===== config.mk =====
export PLATFORM = ihp-sg13g2
export DESIGN_NAME = lsu_lane
export DESIGN_NICKNAME = d
export VERILOG_FILES = /design/src/rtl/mem_lsu_pkg.sv /design/src/rtl/mem_lsu_lane.sv
export SDC_FILE = /design/constraint.sdc
export NUM_CORES = 1
export LEC_CHECK = 0
export BUFFER_PORTS_ARGS = -buffer_cell sg13g2_buf_1
export CAP_MARGIN = 10
export CORE_UTILIZATION = 37
export DETAILED_ROUTE_END_ITERATION = 10
export PLACE_DENSITY = 0.88
export SLEW_MARGIN = 30
export SYNTH_ARGS = -nofsm -noshare
export SYNTH_HDL_FRONTEND = slang
export SYNTH_SLANG_ARGS = --single-unit

===== constraint.sdc =====
create_clock -name vclk -period 0.8
set_input_delay 0.04 -clock vclk [all_inputs]
set_output_delay 0.04 -clock vclk [all_outputs]
set_load 0.01 [all_outputs]

===== src/rtl/mem_lsu_pkg.sv =====
// Shared widths, memory opcodes and LSU state encodings for the MEM-stage load/store unit.
package mem_lsu_pkg;

  localparam int RADDR_WIDTH = 5;
  localparam int RDATA_WIDTH = 32;
  localparam int ADDR_WIDTH  = 32;
  localparam int DATA_WIDTH  = 32;

  typedef enum logic [3:0] {
    MEM_NOP = 4'd0,
    MEM_LB  = 4'd1,
    MEM_LH  = 4'd2,
    MEM_LW  = 4'd3,
    MEM_LBU = 4'd4,
    MEM_LHU = 4'd5,
    MEM_SB  = 4'd6,
    MEM_SH  = 4'd7,
    MEM_SW  = 4'd8
  } mem_op_e;

  typedef enum logic [1:0] {
    LSU_IDLE = 2'd0,
    LSU_BUSY = 2'd1,
    LSU_DONE = 2'd2
  } lsu_state_e;

  function automatic logic is_mem_op(input logic [3:0] op);
    return (op >= 4'(MEM_LB)) && (op <= 4'(MEM_SW));
  endfunction

  function automatic logic is_store(input logic [3:0] op);
    return (op == 4'(MEM_SB)) || (op == 4'(MEM_SH)) || (op == 4'(MEM_SW));
  endfunction

  function automatic logic op_aligned(input logic [3:0] op, input logic [1:0] a);
    case (op)
      MEM_LH, MEM_LHU, MEM_SH: return ~a[0];
      MEM_LW, MEM_SW:          return (a == 2'b00);
      default:                 return 1'b1;
    endcase
  endfunction

endpackage


===== src/rtl/mem_lsu_lane.sv =====
// Combinational byte-lane logic: store lane replication/byte enables and load extraction/extension.
module lsu_lane
  import mem_lsu_pkg::*;
(
  input  logic [3:0]            op_i,
  input  logic [1:0]            addr_i,
  input  logic [DATA_WIDTH-1:0] data_i,
  input  logic [DATA_WIDTH-1:0] rdata_i,
  output logic [3:0]            be_o,
  output logic [DATA_WIDTH-1:0] wdata_o,
  output logic [DATA_WIDTH-1:0] load_o
);

  logic [DATA_WIDTH-1:0] shifted;

  function automatic logic [DATA_WIDTH-1:0] sext8(input logic signed [7:0] v);
    logic signed [DATA_WIDTH-1:0] r;
    r = v;
    return r;
  endfunction

  function automatic logic [DATA_WIDTH-1:0] sext16(input logic signed [15:0] v);
    logic signed [DATA_WIDTH-1:0] r;
    r = v;
    return r;
  endfunction

  always_comb begin
    shifted = rdata_i >> {addr_i, 3'b000};
    be_o    = 4'b0000;
    wdata_o = data_i;
    load_o  = shifted;
    case (op_i)
      MEM_LB, MEM_LBU, MEM_SB: begin
        be_o    = 4'b0001 << addr_i;
        wdata_o = {4{data_i[7:0]}};
      end
      MEM_LH, MEM_LHU, MEM_SH: begin
        be_o    = 4'b0011 << {addr_i[1], 1'b0};
        wdata_o = {2{data_i[15:0]}};
      end
      MEM_LW, MEM_SW: be_o = 4'b1111;
      default: ;
    endcase
    case (op_i)
      MEM_LB:  load_o = sext8(shifted[7:0]);
      MEM_LBU: load_o = DATA_WIDTH'(shifted[7:0]);
      MEM_LH:  load_o = sext16(shifted[15:0]);
      MEM_LHU: load_o = DATA_WIDTH'(shifted[15:0]);
      default: ;
    endcase
  end

endmodule


# Yosys cells after proc, flatten, opt, wreduce, memory -nomap -nowiden
# Index checks and enable logic that the tools add are counted.
[totals]
regBits = 0
elab_cells = 17
[classes]
n_eq_ne = 8
n_shift = 3
mux = 3
n_reduce_logical = 3
[op_table]
columns = ["operator", "n"]
rows = [
  ["$pmux 32 s4", 1],
  ["$pmux 32 s2", 1],
  ["$shr 32x5->32", 1],
  ["$eq 4x3->1 const B", 4],
  ["$pmux 4 s3", 1],
  ["$eq 4x2->1 const B", 2],
  ["$reduce_or 3->1", 2],
  ["$eq 4x1->1 const B", 1],
  ["$eq 4x4->1 const B", 1],
  ["$shl 1x2->4 const A", 1],
  ["$shl 2x2->4 const A", 1],
  ["$reduce_or 2->1", 1],
]

# Longest topological paths before layout
# Gate-level depths: netlist of run 1.
[depth]
ltp_word = 3
mapped_depth = 7

# Worst setup path before layout of run 1
# Ideal clock, no wire load.
[synth_path]
kind = "input port to output port"
start = "in addr_i[1]"
end = "out load_o[19]"
t_arrival_ns = 0.771
required_time_ns = 0.760
setup_slack_ns = -0.011
path_stages = 7
n_path_buf = 3
cell_sequence = "buf_8 > mux2_1 > mux2_1 > a21o_1 > buf_4 > buf_8 > a21o_1"
[synth_between]
elab_chain_len = 2
[synth_rtl]
columns = ["item", "line", "source"]
rows = [
  ["start, declared", "mem_lsu_lane.sv:6", "input logic [1:0] addr_i,"],
  ["$shr 32x5->32", "mem_lsu_lane.sv:29", "shifted = rdata_i >> {addr_i, 3'b000};"],
  ["$pmux 32 s4", "mem_lsu_lane.sv:45", "case (op_i)"],
  ["end, declared", "mem_lsu_lane.sv:11", "output logic [DATA_WIDTH-1:0] load_o"],
]
# No other way between the ends.

# Worst setup path in the final report of run 1
[layout_path]
start = "in addr_i[0]"
end = "out load_o[29]"
# The elaborated chain is that of the path after synthesis.

==> results of run 1 <==
[critical path, cell delays in order]
cell and delay, ns:
buf_16 0.05, mux4_1 0.22, and4_1 0.09, a21o_2 0.16, buf_8 0.10, a21o_1 0.11, buf_2 0.09
[logic make-up after synthesis]
group | Yosys count
xor+xnor | 2
simple gates | 44
mux | 27
buf+inv | 38
compound gates | 82
[cell usage after synthesis, drive strengths merged]
| cell | number |
|---|---|
| buf | 27 |
| nor2b | 2 |
| nand2 | 17 |
| a21o | 17 |
| mux4 | 1 |
| and4 | 1 |
| and2 | 12 |
| nand4 | 1 |
| o21ai | 39 |
| inv | 11 |
| a22oi | 16 |
| nand3b | 1 |
| mux2 | 26 |
| a221oi | 1 |
| xor2 | 2 |
| nand2b | 1 |
| nor2 | 6 |
| a21oi | 9 |
| or2 | 3 |
[cell type report]
| type | count | area share |
|---|---|---|
| Inverter | 11 | 0.0167 |
| Multi-Input combinational cell | 155 | 0.445 |
| Timing Repair Buffer | 202 | 0.538 |
[worst paths after layout]
kind                  startpoint          to  slack [ns]  depth (start not counted)
worst max-delay path   addr_i[0]  load_o[29]       -0.11                          7
worst min-delay path   data_i[2]  wdata_o[2]        0.24                          2
[power by group through the flow]
stage / sequential [mW] / clock (mW) / combinational (mW)
2_1_floorplan: 0 / 0 / 0.447
4_1_cts: 0 / 0 / 0.925
5_1_grt: 0 / 0 / 1.11
3_3_place_gp: 0 / 0 / 0.780
3_5_place_dp: 0 / 0 / 0.806
[cells in the final DEF, fill, tap and decap left out, drive strengths merged]
cell	synthesis	routed
a21oi	9	9
a22oi	16	16
nor2	6	6
o21ai	39	39
mux4	1	1
or2	3	3
xor2	2	2
mux2	26	26
nand3b	1	1
a21o	17	17
and4	1	1
inv	11	11
nand2	17	17
nand2b	1	1
and2	12	12
buf	27	202
nand4	1	1
nor2b	2	2
a221oi	1	1
[what timing repair did]
item | 4_1_cts | 5_1_grt
resized for setup | 85 | 38
setup buffers | 5 | 7
pin swaps | 18 | 13
setup endpoints to repair | 59 | 59
[routing by layer]
layer	global-route usage	part of all wire
Metal2	0.269	0.52
Metal5	0	0
Metal3	0.132	0.38
Metal4	0.0141	0.11
[metrics by stage]
stage / power [mW] / setup WS (ns) / area, um2
after floorplan: 0.447 / -0.00687 / 2180
after global placement: 0.780 / -0.145 / 3350
after detailed placement: 0.806 / -0.185 / 3350
after CTS: 0.925 / -0.0993 / 3740
after global routing: 1.11 / -0.183 / 4020
final: 1.04 / -0.109 / 4020
==> flow_summary.json, run 1 <==
{
  "synth_top_area_share": 0.222,
  "antenna_found_initial": 0,
  "seq_area_um2": 0,
  "synthSimpleGateAreaFrac": 0.178,
  "grt_pass1_wl_um": 13800,
  "drc": 0,
  "hold_viol": 0,
  "synth_top_cell_by_area": "mux2_1",
  "fin_util": 0.743,
  "pwr.group.sequential_mw": 0,
  "fin_ws_ns": -0.109,
  "fmax_ghz": 1.10,
  "metal2Wirelength_um": 5160,
  "via_count": 2164,
  "seq_cell_count": 0,
  "synth.area.mux_share": 0.240,
  "maxPowerGroup": "combinational cells",
  "synth.avg_cell_area_um2": 11.0,
  "port_buffers": 138,
  "syn_nets": 263,
  "hp-class": "input pin to output port",
  "synth_xor_area_frac": 0.0136,
  "synth_comb_area_leader": "compound AO/OA/AOI/OAI gates",
  "powerDensity_nw_per_um2": 258,
  "swShare": 0.457,
  "fin_crit_ns": 0.909,
  "dr_wl_metal4_um": 1070,
  "multiInputGateArea_um2": 1790,
  "cts_hold_buffers": 0,
  "slew_violations": 0,
  "arrival_ns": 0.87,
  "status": "finished, violations left",
  "setup_violations": 37,
  "path_max_fanout": 8,
  "hpwl_um": 7710,
  "ys_seq_area_frac": 0,
  "cp-start-kind": "input pin",
  "end_kind": "output port",
  "nClkBuffers": 0,
  "seqPwrFrac": 0,
  "comb_power_share": 1.000,
  "holdWs_ns": 0.238,
  "power.internal_mw": 0.563,
  "drtPass1Iterations": 4,
  "leakage_nw": 134,
  "power.switching_mw": 0.474,
  "synth_warnings": 0,
  "final_cells": 368,
  "layout-drive-gt1-share": 0.307,
  "drt_iter0_markers": 170,
  "die_y_um": 111,
  "antennaDiodeCount": 0,
  "grt_pass1_vias": 1949,
  "syn_to_final_growth_pct": 88.9,
  "grt_max_degree": 9,
  "synthCells": 193,
  "ys_types": 27,
  "core_area_um2": 5410,
  "fin_tns_setup_ns": -2.51,
  "fin_crit_sh": 1.14,
  "drv_fanout": 0,
  "die_w_um": 111,
  "initial_core_util": 0.393,
  "wl_metal3_um": 3780,
  "syn_area_um2": 2130,
  "routabilityCongestion": 0.542,
  "tightestPinTransition_ns": 0.183,
  "place_inst": 356,
  "routed_wl_um": 10000,
  "routedWlPerCell_um": 27.2,
  "ios": 138,
  "taps": 0,
  "detail-route-antenna-nets": 0,
  "num_rows": 19,
  "rsz0062_at_grt": "true",
  "nets": 440,
  "synth_compound_area_frac": 0.395,
  "overflow": 0,
  "violations": "negative setup slack",
  "routed_via_density": 5.88,
  "slew_headroom": 0.927,
  "nFillCells": 243,
  "netlist_top_cells_area": "mux2_1 22%, o21ai_1 17%, a21o_1 10%, a22oi_1 8.2%, buf_1 6.1%",
  "cap_violations": 0,
  "crit_required_ns": 0.76,
  "path_class": "input pin to output port",
  "die-area_um2": 12300,
  "powerComb_mw": 1.04,
  "ir_drop_uv": 3620,
  "grtUsageTotal": 0.0986
}
Note: power is estimated with default switching activity, not from simulation.
==> run 2: changes to the inputs <==
==> constraint.sdc (replaced) <==
create_clock -name vclk -period 0.8
set_input_delay 0.04 -clock vclk [all_inputs]
set_output_delay 0.04 -clock vclk [all_outputs]
set_load 0.1 [all_outputs]
==> flow_summary.json, run 2 (synthesis gave the netlist of run 1 again) <==
{
  "ir_drop_uv": 5090,
  "drv_fanout": 0,
  "seq_area_um2": 0,
  "hpwl_um": 9260,
  "hp-class": "input pin to output port",
  "fin_ws_ns": -0.256,
  "path_max_fanout": 7,
  "drt_iter0_markers": 290,
  "status": "finished, violations left",
  "powerComb_mw": 2.64,
  "slew_violations": 0,
  "power.internal_mw": 1.05,
  "routed_via_density": 7.33,
  "via_count": 2631,
  "whs_endpoint": "wdata_o[0]",
  "grt.metal4_usage": 0.0377,
  "die_w_um": 111,
  "whs_path_depth": 2,
  "nets": 431,
  "ios": 138,
  "syn_to_final_growth_pct": 147,
  "die_y_um": 111,
  "rsz0062_at_grt": "true",
  "powerDensity_nw_per_um2": 501,
  "antennaDiodeCount": 0,
  "cp-start-kind": "input pin",
  "final_common_cell": "buf_8",
  "initial_core_util": 0.393,
  "power_mw": 2.64,
  "core_area_um2": 5410,
  "routabilityCongestion": 0.572,
  "cap_violations": 0,
  "power.switching_mw": 1.59,
  "path_class": "input pin to output port",
  "critPathMostFrequentCell": "buf_16",
  "crit_required_ns": 0.76,
  "pwr.group.sequential_mw": 0,
  "tightestPinTransition_ns": 0.221,
  "layout-drive-gt1-share": 0.476,
  "maxPowerGroup": "combinational cells",
  "grt_pass1_wl_um": 19100,
  "leakage_nw": 119,
  "max_stage_delay_ns": 0.20,
  "top_usage_layer": "Metal2",
  "slew_headroom": 0.912,
  "grtUsagemetal3": 0.165,
  "fmax_ghz": 0.947,
  "num_rows": 19,
  "arrival_ns": 1.02,
  "taps": 0,
  "comb_power_share": 1.000,
  "detail-route-antenna-nets": 0,
  "routedWlPerCell_um": 42.7,
  "routed_wl_um": 15300,
  "holdWs_ns": 0.359,
  "mostFrequentLayoutCells": "77 x buf_8, 75 x buf_1, 39 x o21ai_1, 22 x buf_2",
  "swShare": 0.602,
  "port_buffers": 138,
  "end_kind": "output port",
  "crit_chain": "buf_16, buf_2, buf_16, inv_8, nor2_2, a22oi_1, o21ai_1, buf_8",
  "die-area_um2": 12300,
  "drtPass1Iterations": 4,
  "grt_max_degree": 9,
  "cp_slowest_cell": "o21ai_1",
  "overflow": 0,
  "setup_violations": 59,
  "seqPwrFrac": 0,
  "antenna_found_initial": 0,
  "grtUsageTotal": 0.144,
  "seq_cell_count": 0,
  "critPathBufInv": 5,
  "drc": 0,
  "violations": "negative setup slack",
  "fin_crit_ns": 1.06,
  "min_from": "data_i[0]",
  "metal2_usage": 0.415,
  "fin_crit_sh": 1.32,
  "nClkBuffers": 0,
  "cpLargestDelayFamily": "buffers and inverters",
  "grt_pass1_vias": 2259,
  "hold_viol": 0
}
==> run 2: cell count changes in the layout (fill, tap and decap cells not counted), sizes merged <==
cell	delta
buf	-9
==> run 2: timing repair <==
| item | 4_1_cts | 5_1_grt |
|---|---|---|
| hold buffers | 0 | 0 |
| resized for setup | 75 | 25 |
| pin swaps | 42 | 21 |
| setup buffers | 6 | 6 |
| setup endpoints to repair | 59 | 59 |
==> run 2: stage by stage <==
step / TNS [ns] / std cells / instance area [um2] / worst slack [ns] / util
floorplan: -20.50 / 193 / 2410 / -0.521 / -
global placement: -7.51 / 348 / 4350 / -0.184 / 0.804
detailed placement: -11.16 / 348 / 4350 / -0.281 / 0.804
CTS: -6.08 / 354 / 5030 / -0.173 / 0.929
global route: -12.19 / 359 / 5260 / -0.326 / 0.972
finish: -10.14 / 359 / 5260 / -0.256 / 0.972
==> run 2: cell type report <==
class                      count  area [um2]
inverter                      11        74.4
timing repair buffer         193        3300
fill                          62         154
multi-input combinational    155        1890
==> run 2: worst max-delay path by stage <==
stage	to	depth (start not counted)	startpoint
2_1_floorplan	wdata_o[24]	6	op_i[2]
3_3_place_gp	load_o[14]	7	addr_i[1]
3_5_place_dp	load_o[10]	7	addr_i[1]
4_1_cts	load_o[22]	7	addr_i[0]
5_1_grt	load_o[9]	8	addr_i[0]
6_report	load_o[9]	8	addr_i[0]
==> run 2: power by group through the flow <==
| stage | clock (mW) | combinational [mW] | sequential, mW |
|---|---|---|---|
| after global routing | 0 | 2.69 | 0 |
| after CTS | 0 | 2.47 | 0 |
| after detailed placement | 0 | 2.28 | 0 |
| after global placement | 0 | 2.22 | 0 |
| after floorplan | 0 | 1.45 | 0 |
==> run 2: routing by layer <==
layer / vias up / routed length [um] / share of wire
Metal2: 1270 / 7390 / 0.48
Metal3: 336 / 5160 / 0.34
Metal1: 1021 / - / -
Metal4: 4 / 2790 / 0.18
Metal5: - / 8 / 0.00052
==> run 3: changes to the inputs <==
- CELL_PAD_IN_SITES_DETAIL_PLACEMENT: unset -> 0
- CELL_PAD_IN_SITES_GLOBAL_PLACEMENT: unset -> 1
- CORE_UTILIZATION: 37 -> 23
- PLACE_DENSITY: 0.88 -> 0.86
==> flow_summary.json, run 3 (synthesis gave the netlist of run 1 again) <==
{
  "grt_pass1_vias": 1989,
  "metal2Wirelength_um": 5460,
  "hold_viol": 0,
  "detail-route-antenna-nets": 0,
  "setup_violations": 58,
  "routed_wl_um": 9930,
  "post-place-ws_ns": -0.268,
  "fmax_ghz": 1.04,
  "cts_hold_buffers": 0,
  "nets": 429,
  "seq_area_um2": 0,
  "crit_required_ns": 0.76,
  "comb_power_share": 1.000,
  "die-area_um2": 17200,
  "powerComb_mw": 2.45,
  "ios": 138,
  "core_area_um2": 9030,
  "seqPwrFrac": 0,
  "slew_headroom": 0.911,
  "grt_pass1_wl_um": 15000,
  "drtPass1Iterations": 4,
  "taps": 0,
  "grt_max_degree": 9,
  "die_w_um": 131,
  "end_kind": "output port",
  "dr_wl_metal4_um": 363,
  "num_rows": 25,
  "tightestPinTransition_ns": 0.223,
  "drt_iter0_markers": 136,
  "powerDensity_nw_per_um2": 489,
  "path_class": "input pin to output port",
  "fin_crit_ns": 0.961,
  "syn_to_final_growth_pct": 136,
  "overflow": 0,
  "cp-start-kind": "input pin",
  "fin_crit_sh": 1.20,
  "power.switching_mw": 1.46,
  "die_y_um": 131,
  "layout-drive-gt1-share": 0.417,
  "cap_violations": 0,
  "routabilityCongestion": 0.599,
  "arrival_ns": 0.92,
  "violations": "negative setup slack",
  "antennaDiodeCount": 0,
  "grtUsageTotal": 0.0757,
  "swShare": 0.596,
  "nClkBuffers": 0,
  "seq_cell_count": 0,
  "slew_violations": 0,
  "fin_ws_ns": -0.161,
  "leakage_nw": 321,
  "wl_metal3_um": 4110,
  "ir_drop_uv": 2980,
  "routed_via_density": 5.60,
  "nFillCells": 506,
  "maxPowerGroup": "combinational cells",
  "rsz0062_at_grt": "true",
  "via_count": 1999,
  "routedWlPerCell_um": 27.8,
  "status": "finished, violations left",
  "drv_fanout": 0,
  "hpwl_um": 8360,
  "path_max_fanout": 8,
  "initial_core_util": 0.236,
  "final_common_cell": "buf_1",
  "antenna_found_initial": 0,
  "power.internal_mw": 0.989,
  "drc": 0,
  "mostFrequentLayoutCells": "84 x buf_1, 75 x buf_8, 39 x o21ai_1, 18 x mux2_1, 17 x buf_2",
  "hp-class": "input pin to output port",
  "port_buffers": 138,
  "pwr.group.sequential_mw": 0,
  "fin_util": 0.556
}
## run 3: worst max-delay path, stage by stage
cell	delay, ns
buf_16	0.05
mux4_1	0.23
and4_1	0.09
a21o_1	0.15
buf_8	0.11
a21o_2	0.15
buf_16	0.10
## run 3: repair_timing
| action | CTS | global route |
|---|---|---|
| gates resized for setup | 54 | 14 |
| setup buffers | 4 | 4 |
| endpoints found under the setup margin | 59 | 59 |
| pin swaps | 21 | 11 |
## run 3: final cells by class
| cell class | instances | area [um2] | area share |
|---|---|---|---|
| multi-input cells | 155 | 1850 | 0.369 |
| repair buffers | 191 | 3090 | 0.616 |
| inverters | 11 | 78.0 | 0.0156 |
## run 3: per-stage QoR
step	TNS [ns]	hold slack, ns	instance area, um2	total power, mW	std cells
floorplan	-20.50	0.310	2410	1.45	193
global placement	-8.66	0.344	4410	2.25	350
detailed placement	-10.32	0.348	4410	2.27	350
CTS	-5.72	0.349	4870	2.40	354
global route	-8.57	0.363	5020	2.53	357
finish	-5.54	0.350	5020	2.45	357
## run 3: routing by layer
layer / vias up / share of wire / track usage
Metal4: 0 / 0.037 / 0.00466
Metal5: - / 0 / 0
Metal3: 65 / 0.41 / 0.109
Metal1: 1013 / - / -
Metal2: 921 / 0.55 / 0.202
## run 3: power by group through the flow
stage | Clock (mW) | Combinational [mW] | Sequential (mW)
3_3_place_gp | 0 | 2.25 | 0
4_1_cts | 0 | 2.40 | 0
3_5_place_dp | 0 | 2.27 | 0
2_1_floorplan | 0 | 1.45 | 0
5_1_grt | 0 | 2.53 | 0
## run 3: path summary, 6_finish.rpt
check / startpoint / cells past startpoint / slack [ns] / to
min: data_i[7] / 2 / 0.35 / wdata_o[7]
max: addr_i[0] / 7 / -0.16 / load_o[22]
